$ cat config.mk
export PLATFORM = ihp-sg13g2
export DESIGN_NAME = osbm
export DESIGN_NICKNAME = d
export VERILOG_FILES = /design/src/rtl/osbm.sv
export SDC_FILE = /design/constraint.sdc
export NUM_CORES = 1
export LEC_CHECK = 0
export BUFFER_PORTS_ARGS = -buffer_cell sg13g2_buf_2
export CAP_MARGIN = 20
export CORE_AREA = 35 35 98 101
export DETAILED_ROUTE_END_ITERATION = 10
export DIE_AREA = 0 0 133 136
export GPL_TIMING_DRIVEN = 1
export PLACE_DENSITY_LB_ADDON = 0.15
export SYNTH_ARGS = -nofsm -noshare
export SYNTH_HDL_FRONTEND = slang
export SYNTH_SLANG_ARGS = --single-unit
export TNS_END_PERCENT = 1
$ cat constraint.sdc
create_clock -name clk -period 1.28 [get_ports clk]
set_input_delay 0 -clock clk [delete_from_list [all_inputs] [get_ports clk]]
set_output_delay 0 -clock clk [all_outputs]
set_load 0.05 [all_outputs]
$ cat src/rtl/osbm.sv
// osbm: per-output-port packet scheduler; one requesting input owns the port from HEAD through TAIL.
// Latency: grant registered one edge after the request is seen; ack is combinational while granted.
// Backpressure: ack/we drop in the same cycle as ofull or empty[g]. Optional macro OSBM_RR_EN selects round-robin.
`ifndef PORT
`define PORT 3
`endif

module osbm #(
    parameter int OUT_ID = 0
) (
    input  logic                      clk,
    input  logic                      rst,
    input  logic [4*(`PORT+1)-1:0]    reqs,
    input  logic [`PORT:0]            empty,
    input  logic                      ofull,
    input  logic [1:0]                cmd_sel,
    output logic [`PORT:0]            ack,
    output logic [`PORT:0]            sel,
    output logic                      we,
    output logic                      busy
);
    localparam int N = `PORT + 1;
    localparam logic [1:0] CMD_TAIL = 2'b11;

    typedef enum logic {IDLE, XFER} state_t;

    state_t         state;
    logic [N-1:0]   r;
    logic [N-1:0]   g;
    logic [N-1:0]   pick;
    logic           tail_xfer;

    // Each input's request vector carries one bit per output; take ours.
    always_comb begin
        r = '0;
        for (int i = 0; i < N; i++) begin
            r[i] = reqs[i*N + OUT_ID];
        end
    end

`ifdef OSBM_RR_EN
    localparam int PW = (N > 1) ? $clog2(N) : 1;

    logic [PW-1:0] ptr;
    logic [PW-1:0] g_idx;
    logic [PW-1:0] next_ptr;

    // Scan from farthest to nearest so the nearest requester at/after ptr wins.
    always_comb begin
        pick = '0;
        for (int k = N - 1; k >= 0; k--) begin
            if (r[(int'(ptr) + k) % N]) begin
                pick = '0;
                pick[(int'(ptr) + k) % N] = 1'b1;
            end
        end
    end

    always_comb begin
        g_idx = '0;
        for (int i = 0; i < N; i++) begin
            if (g[i]) g_idx = PW'(i);
        end
    end

    assign next_ptr = (int'(g_idx) == N - 1) ? '0 : g_idx + 1'b1;
`else
    always_comb begin
        pick = '0;
        for (int k = N - 1; k >= 0; k--) begin
            if (r[k]) begin
                pick = '0;
                pick[k] = 1'b1;
            end
        end
    end
`endif

    assign ack       = g & ~empty & {N{~ofull}};
    assign we        = |ack;
    assign sel       = g;
    assign busy      = (state == XFER);
    assign tail_xfer = (|ack) && (cmd_sel == CMD_TAIL);

    always_ff @(posedge clk) begin
        if (rst) begin
            state <= IDLE;
            g     <= '0;
`ifdef OSBM_RR_EN
            ptr   <= '0;
`endif
        end else begin
            case (state)
                IDLE: begin
                    if (|r) begin
                        g     <= pick;
                        state <= XFER;
                    end
                end
                XFER: begin
                    // Only a TAIL that actually moves releases the port.
                    if (tail_xfer) begin
                        g     <= '0;
                        state <= IDLE;
`ifdef OSBM_RR_EN
                        ptr   <= next_ptr;
`endif
                    end
                end
                default: begin
                    g     <= '0;
                    state <= IDLE;
                end
            endcase
        end
    end

endmodule

$ cat ihp-sg13g2_excerpts/config.mk
# Excerpt of ihp-sg13g2/config.mk
# The design's config.mk overrides what is set with ?=.
export DONT_USE_CELLS += \
sg13g2_lgcp_1 \
sg13g2_sighold \
sg13g2_slgcp_1 \
sg13g2_dfrbp_2
export IO_PLACER_V ?= Metal2
export IO_PLACER_H ?= Metal3
export MIN_ROUTING_LAYER    ?= Metal2
export MAX_ROUTING_LAYER    ?= Metal5
$ cat ihp-sg13g2_excerpts/tech.lef
# Excerpt of ihp-sg13g2/lef/sg13g2_tech.lef
LAYER Metal1
  TYPE ROUTING ;
  DIRECTION HORIZONTAL ;
  PITCH 0.42 ;
  WIDTH 0.16 ;
END Metal1
LAYER Metal2
  TYPE ROUTING ;
  DIRECTION VERTICAL ;
  PITCH 0.48 ;
  WIDTH 0.20 ;
END Metal2
LAYER Metal3
  TYPE ROUTING ;
  DIRECTION HORIZONTAL ;
  PITCH 0.42 ;
  WIDTH 0.20 ;
END Metal3
LAYER Metal4
  TYPE ROUTING ;
  DIRECTION VERTICAL ;
  PITCH 0.48 ;
  WIDTH 0.20 ;
END Metal4
LAYER Metal5
  TYPE ROUTING ;
  DIRECTION HORIZONTAL ;
  PITCH 0.42 ;
  WIDTH 0.20 ;
END Metal5
# Excerpt of ihp-sg13g2/lef/sg13g2_stdcell.lef
SITE CoreSite
  CLASS CORE ;
  SIZE 0.48 BY 3.78 ;
END CoreSite
$ cat ihp-sg13g2_excerpts/setRC.tcl
# Excerpt of ihp-sg13g2/setRC.tcl
# kohm/um and pF/um, for estimates until the routed wires are extracted.
set_layer_rc -layer Metal2 -resistance 2.53519E-03 -capacitance 1.69121E-04
set_layer_rc -layer Metal3 -resistance 1.54329E-03 -capacitance 1.82832E-04
set_layer_rc -layer Metal4 -resistance 6.31424E-04 -capacitance 1.66454E-04
set_layer_rc -layer Metal5 -resistance 6.84051E-04 -capacitance 8.57431E-05
set_wire_rc -signal -resistance 2.07259E-03 -capacitance 1.73072E-04
set_wire_rc -clock -resistance 2.48603E-03 -capacitance 1.44812E-04
$ cat ihp-sg13g2_excerpts/cells.lib
/* Parts of the Liberty data used for synthesis and timing (excerpt, values as in the source).
   Cells: for some kinds of gate, the type with the most total area after synthesis of run 1. Some
   cells of the worst setup path after synthesis of run 1 are included. Some of that path's arcs
   have their delay table, with only the index points near the path's slews and loads. Of an arc's
   conditions, only those that set its delay on the path are kept. Further tables are examples, with
   their first few index points only. Other cells, attributes and tables are omitted. */
/* ihp-sg13g2/lib/sg13g2_stdcell_typ_1p20V_25C.lib */
library (sg13g2_stdcell_typ_1p20V_25C) {
  delay_model : table_lookup;
  capacitive_load_unit (1,pf);
  leakage_power_unit : "1pW";
  time_unit : "1ns";
  voltage_unit : "1V";
  nom_temperature : 25;
  nom_voltage : 1.2;
  operating_conditions (sg13g2_stdcell_typ_1p20V_25C) {
    process : 1;
    temperature : 25;
    voltage : 1.2;
  }
  lu_table_template (TIMING_DELAY_7x7ds1) {
    variable_1 : input_net_transition;
    variable_2 : total_output_net_capacitance;
  }
  power_lut_template (passive_POWER_7x1ds1) {
    variable_1 : input_transition_time;
  }
  cell (sg13g2_a21o_1) {
    area : 12.7008;
    cell_leakage_power : 158.296;
    pin (X) {
      direction : "output";
      function : "((A1*A2)+B1)";
      timing () {
        related_pin : "A2";
        timing_sense : positive_unate;
        timing_type : combinational;
        when : "!B1";
        cell_rise (TIMING_DELAY_7x7ds1) {
          index_1 ("0.0186, 0.0966");
          index_2 ("0.001, 0.0234, 0.039");
          values ( \
            "0.0846909, 0.155278, 0.199183", \
            "0.117911, 0.188922, 0.232824" \
          );
        }
      }
    }
    pin (A1) {
      direction : "input";
      capacitance : 0.00271758;
    }
    pin (A2) {
      direction : "input";
      capacitance : 0.00280734;
    }
    pin (B1) {
      direction : "input";
      capacitance : 0.00263163;
    }
  }
  cell (sg13g2_a21oi_2) {
    area : 14.5152;
    pin (Y) {
      direction : "output";
      function : "!((A1*A2)+B1)";
      timing () {
        related_pin : "A1";
        timing_sense : negative_unate;
        timing_type : combinational;
        cell_rise (TIMING_DELAY_7x7ds1) {
          index_1 ("0.0966, 0.174");
          index_2 ("0.001, 0.0468");
          values ( \
            "0.0672979, 0.210893", \
            "0.0802396, 0.238021" \
          );
        }
      }
    }
    pin (A1) {
      direction : "input";
      capacitance : 0.00581304;
    }
    pin (A2) {
      direction : "input";
      capacitance : 0.00608028;
    }
    pin (B1) {
      direction : "input";
      capacitance : 0.00564011;
    }
  }
  cell (sg13g2_dfrbpq_1) {
    area : 48.9888;
    cell_leakage_power : 510.516;
    pin (Q) {
      direction : "output";
      function : "IQ";
      timing () {
        related_pin : "CLK";
        timing_sense : non_unate;
        timing_type : rising_edge;
        cell_fall (TIMING_DELAY_7x7ds1) {
          index_1 ("0.0186, 0.0966");
          index_2 ("0.039, 0.0648");
          values ( \
            "0.243731, 0.300859", \
            "0.281603, 0.338701" \
          );
        }
      }
    }
    pin (CLK) {
      direction : "input";
      capacitance : 0.00276968;
      internal_power () {
        rise_power (passive_POWER_7x1ds1) {
          index_1 ("0.0186, 0.0966, 0.174");
          values ( \
            "0.0110468, 0.0106605, 0.0106869" \
          );
        }
      }
    }
    pin (D) {
      direction : "input";
      capacitance : 0.00141962;
    }
    pin (RESET_B) {
      direction : "input";
      capacitance : 0.00508666;
    }
    ff (IQ,IQN) {
      clear : "RESET_B'";
      clocked_on : "CLK";
      next_state : "D";
    }
  }
  cell (sg13g2_nand2b_1) {
    area : 9.072;
    pin (Y) {
      direction : "output";
      function : "!(!A_N*B)";
      timing () {
        related_pin : "B";
        timing_sense : negative_unate;
        timing_type : combinational;
        cell_rise (TIMING_DELAY_7x7ds1) {
          index_1 ("0.0966, 0.174, 0.3294, 0.6408");
          index_2 ("0.001, 0.0234");
          values ( \
            "0.0523392, 0.133828", \
            "0.0661732, 0.168479", \
            "0.0846568, 0.222798", \
            "0.107456, 0.302077" \
          );
        }
      }
    }
    pin (A_N) {
      direction : "input";
      capacitance : 0.00224218;
    }
    pin (B) {
      direction : "input";
      capacitance : 0.00302537;
    }
  }
  cell (sg13g2_nand4_1) {
    area : 10.8864;
    pin (Y) {
      direction : "output";
      function : "!(A*B*C*D)";
      timing () {
        related_pin : "D";
        timing_sense : negative_unate;
        timing_type : combinational;
        cell_fall (TIMING_DELAY_7x7ds1) {
          index_1 ("0.0186, 0.0966");
          index_2 ("0.001, 0.0234");
          values ( \
            "0.0829563, 0.26089", \
            "0.108794, 0.289985" \
          );
        }
      }
    }
    pin (A) {
      direction : "input";
      capacitance : 0.00287103;
    }
    pin (B) {
      direction : "input";
      capacitance : 0.00301034;
    }
    pin (C) {
      direction : "input";
      capacitance : 0.00302907;
    }
    pin (D) {
      direction : "input";
      capacitance : 0.00299934;
    }
  }
  cell (sg13g2_nor2_1) {
    area : 7.2576;
    cell_leakage_power : 82.9235;
    pin (Y) {
      direction : "output";
      function : "!(A+B)";
    }
    pin (A) {
      direction : "input";
      capacitance : 0.00304068;
    }
    pin (B) {
      direction : "input";
      capacitance : 0.00291906;
    }
  }
}
# Cells and area after synthesis of run 1, for the excerpt's cell types
# synth_cell_usage
lib_cell	n	area_um2
dfrbpq_1	5	244.9
a21o_1	4	50.8
nor2_1	6	43.5
nand2b_1	4	36.3
a21oi_2	1	14.5
nand4_1	1	10.9
types not in the excerpt (10)	16	148.8
all cells	37	549.8

# Worst setup path after synthesis of run 1, arc by arc
# OpenSTA, ideal clock, no wires.
# synth_launch
path_kind	register -> register
launch_clock_arrival_ns	0.0000
# synth_arcs
lib_cell	pins	edge_in_out	input_slew_ns	load_pF	arc_delay_ns	out_arrival_ns
dfrbpq_1	CLK to Q	rise to fall	0.0000	0.0556	0.2715	0.2715
nand2b_1	B to Y	fall to rise	0.1747	0.0061	0.0896	0.3612
nand4_1	D to Y	rise to fall	0.0683	0.0113	0.1825	0.5437
a21oi_2	A1 to Y	fall to rise	0.1626	0.0114	0.1137	0.6574
a21o_1	A2 to X	rise to rise	0.0816	0.0014	0.1128	0.7702
# synth_path_end
arrival_ns	0.7702
t_required_ns	1.1616
slack_ns	0.3914

==> flow_metrics.tcl, run 1 <==
set metrics [dict create \
    status "finished, final reports clean" \
    maxSlewViolCount 0 \
    cp_cell_sequence "nand2b_1, nand4_1, and2_1, buf_2" \
    p_per_area_nw_per_um2 450.9 \
    yosysSeqAreaShare_pct 44.55 \
    synth_common_cells "nor2_1, dfrbpq_1, a21o_1, nand2b_1" \
    syn_avg_cell_area_um2 14.86 \
    wl_um 1895 \
    p_leak_uw 0.1872 \
    cts_root_buffer "buf_2" \
    ys_warn_count 1 \
    hp-class "input port to flop" \
    finalHoldViolations 0 \
    synth_area_um2 549.8 \
    grt_pass1_wl_um 2664 \
    cts_resized 0 \
    power.share.clock_pct 24.3 \
    die_y_um 136 \
    grt_util_metal4_pct 0 \
    holdPathEnd "sel[3]" \
    cts_buffers 3 \
    dpl_cell_area_um2 778.4 \
    fin_crit_sh_pct 69.69 \
    reg2reg_depth 4 \
    fmax_mhz 1121 \
    cts_buffer_depth 2 \
    grt-ovfl-total 0 \
    pwr-share-seq_pct 59.3 \
    fin_setup_tns_ns 0 \
    synth_cell_types 16 \
    grt_pass1_vias 366 \
    fin_skew_ns 0.003705 \
    die_w_um 133 \
    internal_power_uw 291.3 \
    netSwitchingFraction_pct 21.88 \
    timing.rr.start "sel[0]" \
    setup_viol 0 \
    min_path_cells 3 \
    cts_tree "built" \
    power.switching_uw 81.61 \
    rows 16 \
    arrival_ns 0.89 \
    yosys_register_bits 5 \
    drv_fanout 0 \
    required_ns 1.28 \
    yosys-top-cells-area "dfrbpq_1, a21o_1, nor2_1" \
    drive_gt1_share_pct 38.24 \
    clkLatencyLatePin_ns 0.14 \
    synth_top_cell_area_share_pct 44.55 \
    antenna_left 0 \
    synth_top_area_cell "dfrbpq_1" \
    clk_pin_slew_ns 0.04 \
    htreeDepth 1 \
    floorplan.die_area_um2 18090 \
    min-delay-start "reqs[12]" \
    synth_most_common_cell "nor2_1" \
    crit_path_max_fanout 3 \
    tightest_slew_ns 0.2137 \
    rrSetupSlack_ns 0.40 \
    final_nets 94 \
    slowest_stage "nand4_1" \
    final_area_um2 827.4 \
    critical_path_class "flop to output pin" \
    dpl.hpwl_um 1728 \
    combPwrFrac_pct 16.4 \
    grtUsagemetal2_pct 3.676 \
    ir_worst_vdd_mv 1.111 \
    io_pins 35 \
    synth_flop_cell "dfrbpq_1" \
    crit_path_start_kind "flop" \
    endpoint_kind "output pin" \
    drcViolationCount 0 \
    final_core_util_pct 21.76 \
    wl_per_cell_um 27.87 \
    grt_max_degree 7 \
    area_growth_pct 50.50 \
    drtIter0Drc 3 \
    insertedDiodeCount 0 \
    antenna_found_initial 0 \
    place.gp.congestion 0.5172 \
    core-area_um2 3803 \
    numPortBuffers 22 \
    max_slew_margin_pct 91.48 \
    rsz0062_at_grt "false" \
    dr.pass1.iters 4 \
    use_metal3_pct 2.326 \
    vias_per_cell 4.779 \
    drv_cap 0 \
    synth_cells 37 \
    nWellTaps 0 \
    grt-busiest-layer "Metal2" \
    vias 325 \
    cpPeakStageDelay_ns 0.22 \
    rr_endpoint "sel[2]" \
    cts.sinks 5 \
    period_needed_ns 0.8921 \
    initial_core_util_pct 14.46 \
    num-fill-cells 283 \
    grt_usage_pct 1.461 \
]
[area by class of cell]
cell class | count | area (µm²) | share of cell area [%]
clock buffer | 3 | 27.22 | 3.289
clock inverter | 1 | 5.443 | 0.6579
inverter | 3 | 16.33 | 1.974
multi-input combinational | 28 | 281.2 | 33.99
sequential | 5 | 244.9 | 29.61
tie | 5 | 36.29 | 4.386
timing repair buffer | 23 | 215.9 | 26.10
[power by group through the flow]
stage	logic, µW	clock network, µW	registers, µW
finish	61.0	90.7	221
global route	66.7	100	222
CTS	62.1	91.9	222
detailed placement	60.0	0	224
global placement	60.2	0	224
floorplan	22.0	0	234
[critical path: cells and delay by family, from the launching register on]
family | cells | cell delay (ns)
DFF | 1 | 0.19
and+or+nand+nor | 3 | 0.42
buffers and inverters | 1 | 0.14
[sequential cells by signal, indices dropped and copies added (netlist names)]
register and cells:
busy 1, sel 4
[cells by family (layout without fill, tap and decap cells)]
group,Yosys count,after routing,share of synthesized area (%)
AOI/OAI and AO/OA,7,7,16.17
buffers and inverters,3,30,2.970
DFF,5,5,44.55
other,1,5,1.320
and+or+nand+nor,21,21,34.98
[metrics by stage]
stage	hold WS, ns	std cells	setup WS (ns)	power [µW]
after global placement	0.1540	63	0.3895	284.1
after detailed placement	0.1533	63	0.3948	284.1
after floorplan	0.05575	41	0.3914	255.7
final	0.09366	68	0.3879	373.0
after CTS	0.09162	68	0.3590	375.7
after global routing	0.09289	68	0.3039	389.1
[what timing repair did]
| action | CTS | global route |
|---|---|---|
| setup buffers | 0 | 0 |
| hold buffers | 1 | 0 |
| hold endpoints to repair | 1 | 0 |
[per-layer routing]
layer	up-vias	share of wire (%)	wire length, µm
Metal5	-	0	0
Metal4	0	0	0
Metal3	0	47	888
Metal2	138	53	1006
Metal1	187	-	-
[worst max-delay path by stage]
stage                       from  endpoint  slack [ns]  cells past startpoint
final                     sel[0]        we        0.39                      4
after detailed placement  sel[0]    sel[2]        0.39                      4
after global placement    sel[0]    sel[2]        0.39                      4
after floorplan           sel[1]    sel[0]        0.39                      4
after global routing      sel[0]        we        0.30                      4
after CTS                 sel[0]        we        0.36                      4
[cells in the final DEF, fill, tap and decap left out]
cell type / n
buf_2: 25
nor2_1: 6
dfrbpq_1: 5
tiehi: 5
nand2b_1: 4
inv_1: 4
a21o_1: 4
and2_1: 3
nor3_1: 3
nand4_1: 1
and4_1: 1
nor4_1: 1
o21ai_1: 1
a21oi_2: 1
and3_1: 1
nor2b_1: 1
a221oi_1: 1
dlygate4sd3_1: 1
No activity file was read; power rests on OpenSTA's default activity.
==> run 2: changes to the inputs <==
- clock period: 1.28 -> 0.8 ns (I/O delays scaled with it)
==> flow_metrics.tcl, run 2 (synthesized netlist as in run 1, its figures left out) <==
set metrics [dict create \
    fmax_mhz 1280 \
    multi_input_area_um2 281.2 \
    final_nets 104 \
    htreeDepth 1 \
    drv_fanout 0 \
    die_y_um 136 \
    crit_path_max_fanout 3 \
    drv_cap 0 \
    place.gp.congestion 0.5178 \
    ir_worst_vdd_mv 5.493 \
    rsz0062_at_grt "true" \
    hp-class "input port to flop" \
    clkLatencyLatePin_ns 0.14 \
    slowest_stage "dfrbpq_2" \
    grt-ovfl-total 0 \
    numPortBuffers 22 \
    cts_root_buffer "buf_2" \
    cts.sinks 5 \
    tightest_slew_ns 0.1698 \
    drtIter0Drc 4 \
    grt_usage_pct 1.528 \
    cts_buffers 3 \
    vias_per_cell 4.692 \
    dr.pass1.iters 2 \
    cts_buffer_depth 2 \
    wl_metal4_um 0 \
    antenna_left 0 \
    cts_tree "built" \
    initial_core_util_pct 14.46 \
    arrival_ns 0.78 \
    insertedDiodeCount 0 \
    max_slew_margin_pct 93.23 \
    num-fill-cells 285 \
    required_ns 0.80 \
    finalHoldViolations 0 \
    drcViolationCount 0 \
    maxSlewViolCount 0 \
    wl_metal3_um 1171 \
    grt_pass1_vias 415 \
    endpoint_kind "flop" \
    layout_commonest_cell "buf_2" \
    core-area_um2 3803 \
    wl_um 1946 \
    nWellTaps 0 \
    p_leak_uw 0.1822 \
    floorplan.die_area_um2 18090 \
    holdWs_ns 0.07248 \
    largest_reg_flops 4 \
    mostFrequentLayoutCells "buf_2, buf_1, nor2_1" \
    fin_skew_ns 0.0004127 \
    drive_gt1_share_pct 41.03 \
    grt_max_degree 7 \
    setup_viol 0 \
    regArea_um2 254.0 \
    antenna_found_initial 0 \
    drt-metal2-wl_um 775 \
    fin_total_pwr_uw 606.5 \
    die_w_um 133 \
    clk_pin_slew_ns 0.04 \
    fin_crit_sh_pct 97.69 \
    rows 16 \
    io_pins 35 \
    vias 366 \
    p_per_area_nw_per_um2 655.4 \
    cpPeakStageDelay_ns 0.18 \
    critical_path_class "flop to flop" \
    crit_path_start_kind "flop" \
    status "finished, final reports clean" \
    period_needed_ns 0.7816 \
    cp_cell_sequence "nand2b_1, nand4_1, buf_2, buf_1, a221oi_1" \
    dpl.hpwl_um 1758 \
    wl_per_cell_um 24.95 \
    area_growth_pct 68.32 \
    grt_pass1_wl_um 2772 \
]
-- run 2: cell types whose count changed in the layout (fill, tap and decap cells not counted) --
cell / change
dfrbpq_2: +5
dfrbpq_1: -5
buf_1: +9
buf_8: +1
-- run 2: worst paths after layout --
| path | from | endpoint | slack (ns) | cells after the start |
|---|---|---|---|---|
| max reg2reg | sel[1] | busy | 0.02 | 5 |
| min reg2reg | busy | sel[0] | 0.38 | 2 |
| min | rst | sel[0] | 0.07 | 3 |
| max | sel[1] | busy | 0.02 | 5 |
-- run 2: worst max-delay path: cells and delay by family (launching register included) --
family                 cells  cell delay [ns]
buffers and inverters      2             0.18
AOI/OAI and AO/OA          1             0.13
DFF                        1             0.18
and+or+nand+nor            2             0.16
-- run 2: where the power goes --
part | internal [µW] | switching (µW) | total [µW]
clock | 77.2 | 60.8 | 138
sequential | 353 | 4.92 | 358
combinational | 50.0 | 60.7 | 111
total | 480 | 126 | 606
-- run 2: per-layer routing --
metal	up-vias	part of all wire, %	global-route usage, %
Metal1	207	-	-
Metal2	159	40	2.992
Metal3	0	60	3.088
Metal4	0	0	0
Metal5	-	0	0
-- run 2: through the flow --
stage	cell area, µm²	utilization [%]	setup slack, ns	cells	TNS (ns)
6_report	925.3	24.33	0.01845	78	0
5_1_grt	925.3	24.33	-0.05480	78	-0.2449
4_1_cts	916.3	24.09	0.0008611	78	0
3_5_place_dp	861.8	22.66	0.01419	73	0
3_3_place_gp	861.8	22.66	0.004165	73	0
2_1_floorplan	587.9	-	-0.02046	41	-0.08183
-- run 2: timing repair --
action | in CTS | in global routing
pin swaps | 0 | 2
gates resized for setup | 1 | 1
endpoints found under the hold margin | 1 | 0
setup endpoints to repair | 1 | 6
hold buffers | 1 | 0
setup buffers | 0 | 0
-- run 2: final cells by class --
cell class,instances,area share (%)
Clock inverter,1,0.5882
Sequential cell,5,27.45
Timing Repair Buffer,33,32.94
Clock buffer,3,2.941
Tie cell,5,3.922
Multi-Input combinational cell,28,30.39
Inverter,3,1.765
==> run 3: changes to the inputs <==
- ABC_AREA: default -> 1
==> flow_metrics.tcl, run 3 <==
set metrics [dict create \
    drcViolationCount 0 \
    io_pins 35 \
    numPlacedInstances 90 \
    pwr-share-seq_pct 51.7 \
    synth_most_common_cell "nand2_1" \
    synth_flop_cell "dfrbpq_1" \
    wl_um 2092 \
    cts_buffers 3 \
    critPathLaunch "sel[1]" \
    arrival_ns 0.88 \
    synth_area_um2 664.1 \
    numPortBuffers 22 \
    ys_warn_count 1 \
    power.share.clock_pct 20.2 \
    area_growth_pct 65.30 \
    yosys_register_bits 5 \
    floorplan.die_area_um2 18090 \
    wl_metal4_um 11 \
    synth_cells 50 \
    endpoint_kind "flop" \
    drtIter0Drc 8 \
    wl_per_cell_um 21.57 \
    min-delay-start "rst" \
    grt_util_metal4_pct 0 \
    drive_gt1_share_pct 52.58 \
    dpl_cell_area_um2 1014 \
    fmax_mhz 1175 \
    grt_usage_pct 1.611 \
    finalHoldViolations 0 \
    antenna_found_initial 0 \
    synth_top_cell_area_share_pct 36.89 \
    final_nets 123 \
    holdBufCountCts 0 \
    grtUsagemetal2_pct 3.398 \
    initial_core_util_pct 17.46 \
    clkLatencyLatePin_ns 0.14 \
    antenna_left 0 \
    nWellTaps 0 \
    synth_common_cells "nand2_1, nand3_1, inv_1, dfrbpq_1" \
    grt-ovfl-total 0 \
    grt_pass1_vias 479 \
    critical_path_class "flop to flop" \
    crit_path_start_kind "flop" \
    final_core_util_pct 28.86 \
    place.gp.congestion 0.5027 \
    mostFrequentLayoutCells "buf_2, buf_1, nand2_1" \
    hp-class "input port to flop" \
    internal_power_uw 525.3 \
    vias 441 \
    die_y_um 136 \
    largest_reg_flops 4 \
    status "finished with violations" \
    syn_avg_cell_area_um2 13.28 \
    grt_pass1_wl_um 3031 \
    netSwitchingFraction_pct 26.43 \
    required_ns 0.83 \
    violations "negative setup slack" \
    drv_fanout 0 \
    cts_root_buffer "buf_2" \
    insertedDiodeCount 0 \
    yosysSeqAreaShare_pct 36.89 \
    p_per_area_nw_per_um2 650.7 \
    yosys-top-cells-area "dfrbpq_1, nand2_1, nor3_2" \
    final_cells 97 \
    fin_skew_ns 0.004409 \
    drv_cap 0 \
    grt-busiest-layer "Metal2" \
    layout_commonest_cell "buf_2" \
    htreeDepth 1 \
    fin_crit_sh_pct 106.4 \
    rows 16 \
    final_area_um2 1098 \
    ir_worst_vdd_mv 3.513 \
    setup_viol 5 \
    dr.pass1.iters 4 \
    max_slew_margin_pct 93.63 \
    dpl.hpwl_um 1862 \
    synth_cell_types 13 \
    grt_max_degree 7 \
    fin_ws_ns -0.05095 \
    die_w_um 133 \
    drt-metal2-wl_um 947 \
    crit_path_max_fanout 6 \
    timing.rr.start "sel[1]" \
    combPwrFrac_pct 28.1 \
    fin_total_pwr_uw 714.3 \
    synth_top_area_cell "dfrbpq_1" \
    maxSlewViolCount 0 \
    period_needed_ns 0.8510 \
    rsz0062_at_grt "true" \
    p_leak_uw 0.1716 \
    cts.sinks 5 \
    wl_metal3_um 1133 \
    tightest_slew_ns 0.1596 \
    vias_per_cell 4.546 \
    power.switching_uw 188.8 \
    use_metal3_pct 3.068 \
    core-area_um2 3803 \
    clk_pin_slew_ns 0.04 \
    cts_buffer_depth 2 \
    cts_tree "built" \
]
[run 3: cell types whose count changed after synthesis, moves of 2 or more]
cell,change
nand2_1,+11
nor3_2,+4
nor2_1,-2
nor3_1,-3
inv_1,+3
inv_4,+2
nor2b_2,+4
a21o_1,-4
nand3_1,+7
nand2_2,+2
nand2b_1,-4
and2_1,-3
[run 3: path summary, 6_finish.rpt]
check                              end  slack (ns)  depth (start not counted)
worst min register to register  sel[0]        0.47                          5
worst max register to register  sel[3]       -0.05                          8
worst min-delay path            sel[0]        0.09                          4
worst max-delay path            sel[3]       -0.05                          8
[run 3: power groups by stage]
stage | Clock, µW | Sequential (µW) | Combinational (µW)
6_report | 144 | 369 | 201
5_1_grt | 164 | 370 | 218
4_1_cts | 150 | 370 | 193
3_5_place_dp | 0 | 373 | 189
3_3_place_gp | 0 | 373 | 191
2_1_floorplan | 0 | 402 | 83.1
[run 3: logic make-up after synthesis]
logic type / after synthesis / synth area share [%]
compound gates: 1 / 1.366
buf+inv: 8 / 8.197
flops: 5 / 36.89
other cells: 1 / 1.093
simple gates: 35 / 52.46
[run 3: through the flow]
stage | hold slack, ns | setup WS [ns] | setup TNS (ns)
detailed placement | 0.2512 | -0.06499 | -0.1958
finish | 0.09183 | -0.05095 | -0.1937
CTS | 0.09166 | -0.04643 | -0.1736
floorplan | 0.07054 | -0.4602 | -2.257
global route | 0.09322 | -0.1164 | -0.5295
global placement | 0.2511 | -0.04546 | -0.1463
[run 3: per-layer routing]
metal / vias up / part of all wire [%]
Metal1: 249 / -
Metal2: 186 / 45
Metal3: 6 / 54
Metal4: 0 / 0.53
Metal5: - / 0
[run 3: critical path, stage by stage, from the launching register on]
cell,delay [ns]
dfrbpq_2,0.19
inv_2,0.03
nor3_2,0.10
nor2_2,0.05
nand2_2,0.04
nand2_2,0.10
nand2_2,0.08
nand2_1,0.06
nor2b_2,0.09
[run 3: repair_timing]
item / CTS / global route
pin swaps: 3 / 4
setup buffers: 1 / 2
resized for setup: 4 / 2
setup endpoints to repair: 4 / 6
[run 3: layout make-up]
class | count | area (µm²)
inverter | 8 | 61.69
multi-input combinational | 36 | 375.6
clock inverter | 1 | 5.443
clock buffer | 3 | 27.22
sequential | 5 | 252.2
tie | 5 | 36.29
fill | 284 | 2705
timing repair buffer | 39 | 339.3
